--- config.mk ---
export PLATFORM = asap7
export DESIGN_NAME = pc_unit
export DESIGN_NICKNAME = d
export VERILOG_FILES = /design/src/rtl/pc_unit.sv
export SDC_FILE = /design/constraint.sdc
export NUM_CORES = 1
export LEC_CHECK = 0
export ABC_AREA = 1
export BUFFER_PORTS_ARGS = -buffer_cell BUFx2_ASAP7_75t_R
export CAP_MARGIN = 20
export CORE_MARGIN = 0.5
export CORE_UTILIZATION = 64
export CORNER = TC
export DETAILED_ROUTE_END_ITERATION = 8
export GPL_TIMING_DRIVEN = 1
export PLACE_DENSITY = 0.92
export SLEW_MARGIN = 20
export SYNTH_ARGS = -nofsm -noshare
export SYNTH_HDL_FRONTEND = slang
export SYNTH_SLANG_ARGS = --single-unit
--- constraint.sdc ---
# times in ps, capacitances in fF
create_clock -name clk -period 910 [get_ports clk]
set_input_delay 45.5 -clock clk [delete_from_list [all_inputs] [get_ports clk]]
set_output_delay 45.5 -clock clk [all_outputs]
set_load 10 [all_outputs]
--- src/rtl/pc_unit.sv ---
// ---------------------------------------------------------------------------
// pc_unit -- program counter with boot cycle, branch/JALR redirect, stall,
// optional misaligned-target trap and a saturating advance counter.
//
// Configuration macro: PC_MISALIGN_TRAP_EN
//   defined   : a misaligned target traps to TRAP_VECTOR, EPC captures the
//               faulting PC, TrapReturn resumes at EPC+4.
//   undefined : target bits [1:0] are forced to zero, EPC and MisalignErr are
//               tied to zero, the TRAP state is never entered and TrapReturn
//               has no effect.
//
// Parameters
//   XLEN          PC / immediate / register width
//   RESET_VECTOR  PC loaded on reset
//   TRAP_VECTOR   PC loaded on a misaligned-target trap
//
// Ports
//   clk, rst      clock, synchronous active-high reset
//   Stall         freeze PC and all state for this cycle
//   PCSrc         00/11 sequential, 01 PC+ImmExt, 10 (RS1+ImmExt)&~1
//   ImmExt, RS1   redirect operands
//   TrapReturn    leave the trap handler (TRAP state only)
//   PC            registered fetch address
//   PCPlus4       PC+4, combinational
//   PCValid       0 during the boot cycle, 1 otherwise
//   MisalignErr   one-cycle pulse following a trapped redirect
//   EPC           PC of the faulting redirect
//   InstrCnt      saturating count of non-stalled RUN/TRAP cycles
// ---------------------------------------------------------------------------
module pc_unit #(
    parameter int unsigned      XLEN         = 32,
    parameter logic [XLEN-1:0]  RESET_VECTOR = 32'h0000_0000,
    parameter logic [XLEN-1:0]  TRAP_VECTOR  = 32'h0000_0100
) (
    input  logic            clk,
    input  logic            rst,
    input  logic            Stall,
    input  logic [1:0]      PCSrc,
    input  logic [XLEN-1:0] ImmExt,
    input  logic [XLEN-1:0] RS1,
    input  logic            TrapReturn,
    output logic [XLEN-1:0] PC,
    output logic [XLEN-1:0] PCPlus4,
    output logic            PCValid,
    output logic            MisalignErr,
    output logic [XLEN-1:0] EPC,
    output logic [31:0]     InstrCnt
);

    typedef enum logic [1:0] {
        S_BOOT = 2'd0,
        S_RUN  = 2'd1,
        S_TRAP = 2'd2
    } state_t;

    localparam logic [XLEN-1:0] FOUR      = XLEN'(4);
    localparam logic [XLEN-1:0] MASK_BIT0 = ~XLEN'(1);
    localparam logic [XLEN-1:0] MASK_LOW2 = ~XLEN'(3);
    localparam logic [31:0]     CNT_MAX   = 32'hFFFF_FFFF;

    state_t          state_q, state_d;
    logic [XLEN-1:0] pc_q, pc_d;
    logic [31:0]     instr_cnt_q, instr_cnt_d;

    logic [XLEN-1:0] seq_tgt;
    logic [XLEN-1:0] branch_tgt;
    logic [XLEN-1:0] jalr_tgt;
    logic [XLEN-1:0] tgt;

    // Candidate targets; all adds wrap modulo 2^XLEN.
    always_comb begin
        seq_tgt    = pc_q + FOUR;
        branch_tgt = pc_q + ImmExt;
        jalr_tgt   = (RS1 + ImmExt) & MASK_BIT0;
        case (PCSrc)
            2'b01:   tgt = branch_tgt;
            2'b10:   tgt = jalr_tgt;
            default: tgt = seq_tgt;
        endcase
    end

`ifdef PC_MISALIGN_TRAP_EN

    logic [XLEN-1:0] epc_q, epc_d;
    logic            misalign_err_q, misalign_err_d;
    logic            misalign;

    // JALR already has bit0 cleared, so only a branch can fault on bit0.
    always_comb begin
        misalign = tgt[1] | ((PCSrc == 2'b01) & tgt[0]);
    end

    always_comb begin
        state_d        = state_q;
        pc_d           = pc_q;
        epc_d          = epc_q;
        instr_cnt_d    = instr_cnt_q;
        misalign_err_d = 1'b0;
        case (state_q)
            S_BOOT: begin
                state_d = S_RUN;
            end
            S_RUN, S_TRAP: begin
                if (!Stall) begin
                    if (instr_cnt_q != CNT_MAX) begin
                        instr_cnt_d = instr_cnt_q + 32'd1;
                    end
                    if ((state_q == S_TRAP) && TrapReturn) begin
                        // Resume after the faulting instruction; PCSrc ignored.
                        pc_d    = epc_q + FOUR;
                        state_d = S_RUN;
                    end else if (misalign) begin
                        // Also taken inside TRAP: EPC is overwritten.
                        epc_d          = pc_q;
                        pc_d           = TRAP_VECTOR;
                        state_d        = S_TRAP;
                        misalign_err_d = 1'b1;
                    end else begin
                        pc_d = tgt;
                    end
                end
            end
            default: begin
                state_d = S_BOOT;
            end
        endcase
    end

    always_ff @(posedge clk) begin
        if (rst) begin
            state_q        <= S_BOOT;
            pc_q           <= RESET_VECTOR;
            epc_q          <= '0;
            instr_cnt_q    <= '0;
            misalign_err_q <= 1'b0;
        end else begin
            state_q        <= state_d;
            pc_q           <= pc_d;
            epc_q          <= epc_d;
            instr_cnt_q    <= instr_cnt_d;
            misalign_err_q <= misalign_err_d;
        end
    end

    assign EPC         = epc_q;
    assign MisalignErr = misalign_err_q;

`else

    // Trapping disabled: TrapReturn has no effect.
    logic unused_trap_return;
    assign unused_trap_return = TrapReturn;

    always_comb begin
        state_d     = state_q;
        pc_d        = pc_q;
        instr_cnt_d = instr_cnt_q;
        case (state_q)
            S_BOOT: begin
                state_d = S_RUN;
            end
            S_RUN: begin
                if (!Stall) begin
                    if (instr_cnt_q != CNT_MAX) begin
                        instr_cnt_d = instr_cnt_q + 32'd1;
                    end
                    // Misaligned targets are silently aligned down.
                    pc_d = tgt & MASK_LOW2;
                end
            end
            default: begin
                state_d = S_RUN;
            end
        endcase
    end

    always_ff @(posedge clk) begin
        if (rst) begin
            state_q     <= S_BOOT;
            pc_q        <= RESET_VECTOR;
            instr_cnt_q <= '0;
        end else begin
            state_q     <= state_d;
            pc_q        <= pc_d;
            instr_cnt_q <= instr_cnt_d;
        end
    end

    assign EPC         = '0;
    assign MisalignErr = 1'b0;

`endif

    assign PC       = pc_q;
    assign PCPlus4  = pc_q + FOUR;
    assign PCValid  = (state_q != S_BOOT);
    assign InstrCnt = instr_cnt_q;

endmodule

== Word level (Yosys, flattened, before mapping) ==
Index checks and enable logic that the tools add are counted.

* $add $sub $neg: 4
* Eq/ne operators: 3
* Multiplexer cells: 1
* Bitwise operators: 1
* Reduce and logical (&&, ||, !) cells: 2

{| class="wikitable"
|+ Operators by type and width
! kind !! number
|-
| 32-bit adder || 2
|-
| 32-bit case mux with 2 select lines || 1
|-
| 32-bit by 1-bit adder with 32-bit output (second input constant) || 1
|-
| 32-bit by 3-bit adder with 32-bit output (second input constant) || 1
|-
| 32-bit != test (second input constant) || 1
|-
| 3-bit AND reduction || 1
|-
| 2-bit by 1-bit == test with 1-bit output (second input constant) || 1
|-
| 2-bit == test (second input constant) || 1
|-
| 2-bit AND reduction || 1
|-
| 1-bit NOT || 1
|}

* Register bits: 63
* Input bits: 70
* Output and inout port bits: 130
* Word-level logic and storage cells: 14

== Logic depth before layout (Yosys ltp) ==
Gate-level depths: netlist of the first run.

* Depth after elaboration: 2
* Gate-level depth with buffers: 14

== Worst setup path after synthesis of the first run ==
No wires, ideal clock.

* Kind: register to output
* Start point: register pc_q[2] (netlist: PC[2])
* End point: output PCPlus4[31]
* Data arrival time: 353.6 ps
* Data required time: 864.5 ps
* Setup slack: 510.9 ps
* Cell stages (with the launch flop): 12
* Buffers on the path: 1
* Cell sequence: DFFHQNx1 BUFx6f NOR2x2 NAND2x2 NOR3x1 NAND3x1 NOR2x1 NAND2x2 NOR2x1 NAND2x1 AND2x2 OR2x2

* Longest elaborated chain between the ends: 1

{| class="wikitable"
|+ Ends and longest elaborated chain
! item !! line !! text
|-
| start, declared || 62 || <nowiki>logic [XLEN-1:0] pc_q, pc_d;</nowiki>
|-
| start signal, assigned || 184 || <nowiki>pc_q <= pc_d;</nowiki>
|-
| 32-bit by 3-bit adder with 32-bit output || 195 || <nowiki>assign PCPlus4 = pc_q + FOUR;</nowiki>
|-
| end, declared || 43 || <nowiki>output logic [XLEN-1:0] PCPlus4,</nowiki>
|}

No other way between the ends.

== Worst setup path after layout of the first run ==
Ends and elaborated chain as after synthesis.

==> run metrics, run 1 <==
Synth cell types=45; Final Wtd Congestion=0.6044; ys async rst share=0; Die Ht=16.51 um; Hold Crit Class=in -> reg; root buffer cell=BUFx4; Filler cells=1246; total vias in the final route=12140; most frequent cells in the layout=INVx1 (195), NOR2x1 (193), NAND2x1 (176); Post-Synthesis Cells=1455; Antenna Cells=0; register area share after synthesis=0.1193; Critical Path Source=PC[2]; fin util=0.6932; # port buffers=161; final clock period utilization by the worst path=0.5581; outcome=completed; Detailed Place HPWL=2.884 mm; vias in the first global route=11370; total core area=237.7 um^2; first-pass GRT wire length=5.242 mm; share of layout cells above drive strength 1=0.2977; f_max=1969 MHz; CP endpoint kind=output port; Peak VDD IR=0.001085 V; largest net degree at the start of global routing=49; critical path data required time=865 ps; Post-CTS Repair Setup Buffers=0; Num CTS Buffers=9; P&R area growth vs syn=7.018%; WL final=3.363 mm; post-DR vias/cell=7.172; Post-DRT Antenna Nets=0; Yosys warning count=1; CTS tree=done; Starting Density=0.6477; Synth Register Bits=63; Worst Tran Pin Value=230.3 ps; clock skew=5.464 ps; Hold Fails Final Rpt=0; Hold-fix buffers, CTS=0; Worst-Skew Late Latency=66 ps; top_reg_cell synth=DFFHQNx1; Clock Tree Buf Depth=2; Max Slew Vio Count=0; Resized Gates After CTS=0; Die ar.=272.5 um^2; M4 usage=0.02523; RSZ-0062 raised after global routing=no; GR peak layer=M3; M3 Use GR=0.3392; I/O pin cnt=200; M2 Usage GRT=0.3271; synthesized area=154.0 um^2; Slew HR=0.2802; CP Launch Type=register; initial drt markers=158; final setup fails=0; crit path kind=reg -> out; Cell Rows=57; Lkg Pwr=0.1328 uW; commonest non-fill, non-tap cell in the layout=INVx1; Post-Syn Area per Cell=0.1058 um^2; clk sinks=63; worst hold start=RS1[15]; Power Density=2199 nW/um^2; GRT Residual Overflow=0; clock-pin slew on the worst setup and hold paths=25 ps; fin nets=1645; WL per Instance=1.986 um; Initial DRT Pass Iterations=4; Max Cap Violations=0; Critical Path AT=462 ps; chip width=16.51 um; setup TNS=0 ps; global-route usage over all layers=0.1516; final worst path period need=507.9 ps; DRC violations left=0; CP max FO=8; Reg2Reg Launch Point=state_q[0]; H-tree levels=3
-- registers in the layout, summed over array words and instances (netlist names) --
name and flops:
InstrCnt 32, PC 30, state_q 1
-- report_power, final --
part           switching, uW  total (uW)  internal (uW)
clock network           35.5        67.2           31.7
logic                    132         204           71.3
registers               6.04        91.3           85.2
-- critical path: stages, from the launching register on --
cell and delay [ps]:
DFFHQNx1 98, NOR2x2 33, NAND2x2 20, NOR3x1 24, NAND3x1 35, NOR2x1 29, NAND2x2 22, NOR2x1 21
NAND2x1 24, AND2x2 28, OR2x2 19, BUFx2 36
-- cells by family after synthesis --
kind of cell | count (synthesis) | share of synthesized area
other | 1 | 0.0002841
adders and majority gates | 2 | 0.002178
AOI/OAI and AO/OA | 406 | 0.2909
DFF | 63 | 0.1193
xor gates and xnor gates | 127 | 0.1324
and+or+nand+nor | 533 | 0.3330
buffers and inverters | 323 | 0.1219
-- layer usage --
metal	part of all wire	routed length, um	up-vias
M1	-	-	4771
M2	0.32	1064	6397
M3	0.52	1757	820
M4	0.12	414	155
M5	0.037	126	0
M6	0	0	0
M7	0	0	-
-- stage by stage --
stage	instances	hold WS (ps)	total power, uW	setup slack [ps]	area, um^2
2_1_floorplan	1491	51.38	274.7	510.9	155.5
3_3_place_gp	1675	52.82	294.2	438.3	162.6
3_5_place_dp	1675	53.76	296.3	434.7	162.6
4_1_cts	1691	36.61	360.9	405.1	164.5
5_1_grt	1693	34.96	372.0	388.7	164.8
6_report	1693	38.01	362.2	402.1	164.8
-- final cells by class --
cell class / count / area [um^2] / area share
Clock buffer: 12 / 1.443 / 0.008761
Clock inverter: 4 / 0.4228 / 0.002566
Inverter: 230 / 10.60 / 0.06434
Multi-Input combinational cell: 1068 / 116.8 / 0.7088
Sequential cell: 63 / 18.37 / 0.1115
Tap cell: 114 / 3.324 / 0.02018
Tie cell: 37 / 1.618 / 0.009823
Timing Repair Buffer: 165 / 12.20 / 0.07407
-- final timing paths --
path / to / slack (ps) / depth (start not counted)
worst max-delay path: PCPlus4[31] / 402 / 11
worst min-delay path: PC[15] / 38 / 4
worst max register to register: InstrCnt[26] / 429 / 7
worst min register to register: InstrCnt[6] / 53 / 1
-- cells in the mapped netlist, types with 10 or more instances --
cell type | n | area, um^2
INVx2 | 33 | 1.925
NAND3x1 | 19 | 3.047
OA21x2 | 38 | 3.878
DFFHQNx1 | 63 | 18.37
XOR2x2 | 84 | 13.47
NOR3x1 | 12 | 1.925
AND2x2 | 55 | 4.811
AO21x1 | 102 | 8.923
AOI21x1 | 158 | 18.43
NOR2x1 | 193 | 16.88
INVx1 | 196 | 8.573
BUFx2 | 60 | 4.374
BUFx6f | 10 | 1.458
XNOR2x2 | 42 | 6.736
NAND2x1 | 176 | 15.40
AND3x1 | 32 | 2.799
BUFx3 | 16 | 1.400
OAI21x1 | 85 | 9.914
Note: power is estimated with default switching activity, not from simulation.
==> run 2, diff against run 1 <==
--- a/config.mk
+++ b/config.mk
@@ -5,15 +5,15 @@
 export SDC_FILE = /design/constraint.sdc
 export NUM_CORES = 1
 export LEC_CHECK = 0
-export ABC_AREA = 1
+export ABC_AREA = 0
 export BUFFER_PORTS_ARGS = -buffer_cell BUFx2_ASAP7_75t_R
 export CAP_MARGIN = 20
 export CORE_MARGIN = 0.5
-export CORE_UTILIZATION = 64
+export CORE_UTILIZATION = 57
 export CORNER = TC
 export DETAILED_ROUTE_END_ITERATION = 8
 export GPL_TIMING_DRIVEN = 1
-export PLACE_DENSITY = 0.92
+export PLACE_DENSITY = 0.86
 export SLEW_MARGIN = 20
 export SYNTH_ARGS = -nofsm -noshare
 export SYNTH_HDL_FRONTEND = slang
==> constraint.sdc (replaced) <==
# times in ps, capacitances in fF
create_clock -name clk -period 505 [get_ports clk]
set_input_delay 25.25 -clock clk [delete_from_list [all_inputs] [get_ports clk]]
set_output_delay 25.25 -clock clk [all_outputs]
set_load 10 [all_outputs]
==> run 2 against run 1 <==
Count of clock-buffer cells in the layout fell by 1. Worst hold slack got worse by 38 ps. Synthesized cell count fell by 29%. Critical path depth fell by 3. Area after synthesis fell by 22%. Critical endpoint is now PCPlus4[30].
==> run metrics, run 2 <==
Die Ht=15.50 um; Lkg Pwr=0.1182 uW; first-pass GRT wire length=4.473 mm; RSZ-0062 raised after global routing=no; initial drt markers=281; total core area=206.3 um^2; Synth Register Bits=63; Critical Path, Cell by Cell=OR5x1, OR5x1, OR4x1, OR5x1, OR4x1, OR2x2, AND2x2, BUFx2; total vias in the final route=10320; largest net degree at the start of global routing=59; Tot Pwr=624.4 uW; Detailed Place HPWL=2.300 mm; final setup fails=0; register area share after synthesis=0.1532; cell accounting for the most synthesized area=DFFHQNx1; share of layout cells above drive strength 1=0.5269; Worst-Skew Late Latency=68 ps; top_reg_cell synth=DFFHQNx1; Clock Tree Buf Depth=2; vias in the first global route=9319; Starting Density=0.5810; outcome=completed; CP endpoint kind=output port; post-DR vias/cell=8.082; number of flip-flops in the largest register=32; Post-DRT Antenna Nets=0; critical path data required time=480 ps; WL per Instance=2.251 um; fin nets=1237; clk sinks=63; pre-CTS setup slack=29.05 ps; GRT Residual Overflow=0; CP Launch Type=register; Power Density=4659 nW/um^2; CP max FO=3; Final Wtd Congestion=0.6072; Antenna Cells=0; P&R area growth vs syn=11.81%; root buffer cell=BUFx4; most frequent cells in the layout=BUFx2 (162), AND2x2 (120), INVx1 (82); Hold Fails Final Rpt=0; clock-pin slew on the worst setup and hold paths=28 ps; f_max=2029 MHz; Hold Crit Class=in -> reg; global-route usage over all layers=0.1420; final worst path period need=492.8 ps; top cells by area, synth=DFFHQNx1 (15%), XNOR2x2 (10%), AND2x2 (8.8%), XOR2x2 (8.2%), AO21x1 (5.8%); Num CTS Buffers=9; commonest non-fill, non-tap cell in the layout=BUFx2; synthesized area=119.9 um^2; DRC violations left=0; final clock period utilization by the worst path=0.9758; crit path kind=reg -> out; clock skew=5.149 ps; Max Slew Vio Count=0; WL final=2.874 mm; # port buffers=161; CTS tree=done; CP peak stage delay=62 ps; I/O pin cnt=200; Peak VDD IR=0.002819 V; slowest CP cell=DFFHQNx1; Worst Tran Pin Value=199.4 ps; Hold Path Depth=3; post-route setup slack=12.21 ps; worst r2r path cells=13; delay-heaviest family, CP=simple AND/OR/NAND/NOR gates; Cell Rows=53; Post-Syn Area per Cell=0.1168 um^2; Hold WS=0.2105 ps; WP depth=8; Synth top area share=0.1532; Max Cap Violations=0; Placed Area=130.8 um^2; top post-synthesis cells by count=AND2x2 (120), INVx1 (83), BUFx2 (81); most frequent cell after synthesis=AND2x2; Yosys warning count=1; Slew HR=0.3768; Finished Cell Area=134.0 um^2; Critical Path AT=468 ps; Die ar.=240.3 um^2; ys async rst share=0; chip width=15.50 um; H-tree levels=3; Post-Synthesis Cells=1026; WP buf/inv=1; setup TNS=0 ps; Initial DRT Pass Iterations=4; Synth cell types=35; Most Frequent Cell on Critical Path=OR5x1
[run 2: cell types whose count changed after synthesis, moves of 42 or more]
cell	change
AND2x2	+65
AO221x1	+43
AOI21x1	-150
INVx1	-113
MAJx2	+42
NAND2x1	-149
NOR2x1	-179
OAI21x1	-63
OR2x2	+43
[run 2: stage by stage]
step / std cells / util
floorplan: 1062 / -
global placement: 1253 / 0.6342
detailed placement: 1253 / 0.6342
CTS: 1277 / 0.6496
global route: 1277 / 0.6496
finish: 1277 / 0.6496
[run 2: cell families after synthesis]
logic type	after synthesis	synth area share
AO/OA/AOI/OAI	272	0.2735
XOR/XNOR	137	0.1834
adder cells (fa/ha/maj)	44	0.04877
buffers and inverters	164	0.07954
flip-flops	63	0.1532
other	1	0.0003649
AND/OR/NAND/NOR	345	0.2611
[run 2: layer usage]
metal  routed length, um  GRT usage  vias to the layer above
M2                   996     0.3286                     5460
M6                     0          0                        2
M3                  1405     0.2890                      861
M7                     0          0                        -
M5                    89    0.03051                        2
M4                   381    0.03901                      145
M1                     -          -                     3851
[run 2: area by class of cell]
class	count	area [um^2]
clock buffers	11	1.793
clock inverters	5	0.7144
fillers	1159	72.29
inverters	83	3.645
multi-input cells	798	91.93
flip-flops and latches	63	18.39
well taps	106	3.091
tie cells	37	1.618
repair buffers	174	12.86
[run 2: worst reg2reg max path, stage by stage (launching register included)]
cell,delay [ps]
DFFHQNx2,63
BUFx3,28
INVx1,21
AND2x2,26
FAx1,24
INVx1,20
MAJx2,32
AO211x2,34
AND3x1,35
AO221x1,34
AO21x1,42
XOR2x2,34
AO221x1,29
OA211x2,35
[run 2: final timing paths]
kind | end | slack, ps | from
hold / removal | PC[24] | 0.2 | rst
setup / recovery | PCPlus4[30] | 12 | PC[6]
hold reg to reg | InstrCnt[31] | 57 | InstrCnt[31]
setup reg to reg | PC[20] | 45 | PC[2]
[run 2: what timing repair did]
item	CTS	global route
gates resized for setup	0	1
hold endpoints to repair	5	0
pin swaps	3	0
setup buffers	6	0
hold buffers	2	0
endpoints found under the setup margin	3	1
cloned	0	0
[run 2: power breakdown]
part           total, uW  switching (uW)  internal (uW)
Clock                147            69.3           77.4
Sequential           161            7.37            154
Combinational        317             179            138
==> run 3, diff against run 2 <==
--- a/config.mk
+++ b/config.mk
@@ -9,11 +9,12 @@
 export BUFFER_PORTS_ARGS = -buffer_cell BUFx2_ASAP7_75t_R
 export CAP_MARGIN = 20
 export CORE_MARGIN = 0.5
-export CORE_UTILIZATION = 57
+export CORE_UTILIZATION = 58
 export CORNER = TC
+export CTS_BUF_LIST = BUFx4_ASAP7_75t_R BUFx8_ASAP7_75t_R
 export DETAILED_ROUTE_END_ITERATION = 8
 export GPL_TIMING_DRIVEN = 1
-export PLACE_DENSITY = 0.86
+export PLACE_DENSITY = 0.87
 export SLEW_MARGIN = 20
 export SYNTH_ARGS = -nofsm -noshare
 export SYNTH_HDL_FRONTEND = slang
==> run 3 against run 2 <==
Via count shrank 1.3%. Cell count about the same. Largest power group unchanged. Register-to-register slack worse by 2 ps. Critical path type unchanged. Die area decreased by 1.6%. Sequential cell count unchanged.
==> run metrics, run 3 (synthesis results as in run 2) <==
outcome=completed; Starting Density=0.5854; clk sinks=63; final setup fails=0; Max Slew Vio Count=0; Die ar.=236.4 um^2; Max Cap Violations=0; fin nets=1236; Detailed Place HPWL=2.251 mm; total core area=204.8 um^2; Peak VDD IR=0.001405 V; Power Density=4403 nW/um^2; number of flip-flops in the largest register=32; DRC violations left=0; H-tree levels=3; WP buf/inv=1; Hold Path Depth=3; Post-DRT Antenna Nets=0; WL final=2.808 mm; Clock Tree Buf Depth=2; CP max FO=3; Placed Area=130.8 um^2; Slew HR=0.3592; WL per Instance=2.201 um; Critical Path, Cell by Cell=OR5x1, OR5x1, OR4x1, OR5x1, OR4x1, OR2x2, XNOR2x1, BUFx6f; slowest CP cell=DFFHQNx2; final clock period utilization by the worst path=0.9775; vias in the first global route=9011; Worst Tran Pin Value=205.1 ps; CTS tree=done; clock-pin slew on the worst setup and hold paths=24 ps; global-route usage over all layers=0.1422; worst hold start=rst; critical path data required time=480 ps; RSZ-0062 raised after global routing=no; commonest non-fill, non-tap cell in the layout=BUFx2; FF-to-FF End=PC[20]; crit path kind=reg -> out; P&R area growth vs syn=11.08%; # port buffers=161; root buffer cell=BUFx4; Finished Cell Area=133.2 um^2; total vias in the final route=10190; I/O pin cnt=200; clock skew=4.342 ps; largest net degree at the start of global routing=59; post-DR vias/cell=7.982; fin cells=1276; f_max=2026 MHz; Initial DRT Pass Iterations=4; Hold Fails Final Rpt=0; dpl cells=1253; initial drt markers=221; Critical Path AT=468 ps; final worst path period need=493.6 ps; share of layout cells above drive strength 1=0.5265; chip width=15.38 um; Die Ht=15.38 um; R2R setup slack=43 ps; Most Frequent Cell on Critical Path=OR5x1; CP peak stage delay=62 ps; worst r2r path cells=13; delay-heaviest family, CP=simple AND/OR/NAND/NOR gates; CP Launch Type=register; Num CTS Buffers=9; Worst-Skew Late Latency=66 ps; CP endpoint kind=output port; Final Wtd Congestion=0.6059; Cell Rows=53; Antenna Cells=0; Hold Crit Class=in -> reg; Lkg Pwr=0.1172 uW; first-pass GRT wire length=4.278 mm; Reg2Reg Launch Point=PC[2]; worst hold endpoint=InstrCnt[31]; most frequent cells in the layout=BUFx2 (160), AND2x2 (120), INVx1 (82); WP depth=8; GRT Residual Overflow=0
-- run 3: cell types whose count changed in the layout (fill, tap and decap cells not counted), sizes merged --
cell,change
INV,+2
BUF,-2
CKINVDC,-1
-- run 3: stage by stage --
| step | util | setup TNS, ps | worst slack [ps] | hold WS, ps | total power [uW] |
|---|---|---|---|---|---|
| global placement | 0.6389 | 0 | 36.60 | 57.00 | 477.7 |
| floorplan | - | -65.64 | -49.36 | 45.95 | 437.5 |
| finish | 0.6503 | 0 | 11.36 | 4.841 | 586.3 |
| detailed placement | 0.6389 | 0 | 29.34 | 57.60 | 479.3 |
| global route | 0.6503 | 0 | 2.345 | 2.134 | 600.6 |
| CTS | 0.6491 | 0 | 2.968 | 3.495 | 582.8 |
-- run 3: area by class of cell --
type | instances | area (um^2)
sequential | 63 | 18.39
clock inverter | 6 | 0.5395
clock buffer | 10 | 1.094
tie | 37 | 1.618
multi-input combinational | 798 | 91.93
tap | 106 | 3.091
timing repair buffer | 173 | 12.86
fill | 1114 | 71.62
inverter | 83 | 3.645
-- run 3: per-layer routing --
| metal | track usage | routed length (um) | vias up |
|---|---|---|---|
| M1 | - | - | 3849 |
| M2 | 0.3281 | 983 | 5375 |
| M3 | 0.2865 | 1325 | 812 |
| M4 | 0.04212 | 394 | 147 |
| M5 | 0.03131 | 103 | 2 |
| M6 | 0 | 1 | 0 |
| M7 | 0 | 0 | - |
-- run 3: what timing repair did --
| item | CTS | global route |
|---|---|---|
| setup buffers | 4 | 2 |
| resized for setup | 1 | 3 |
| setup endpoints to repair | 3 | 2 |
| hold buffers | 1 | 0 |
| pin swaps | 2 | 1 |
| endpoints found under the hold margin | 5 | 0 |
-- run 3: how the worst max path moves through the flow --
stage	start	to	slack [ps]
CTS	PC[2]	PCPlus4[30]	3
detailed placement	PC[5]	PC[31]	29
global route	PC[2]	PCPlus4[31]	2
finish	PC[2]	PCPlus4[31]	11
global placement	PC[5]	PC[31]	37
floorplan	PC[2]	PC[31]	-49
-- run 3: tightest hold or removal path, cell delays in order --
cell     delay [ps]
BUFx2            13
BUFx2            31
AOI21x1          14
-- run 3: where the power goes --
part	switching [uW]	total [uW]	internal [uW]	leakage, uW
Clock	63.9	109	44.7	0.00195
Combinational	178	317	138	0.101
Sequential	7.38	161	154	0.0140
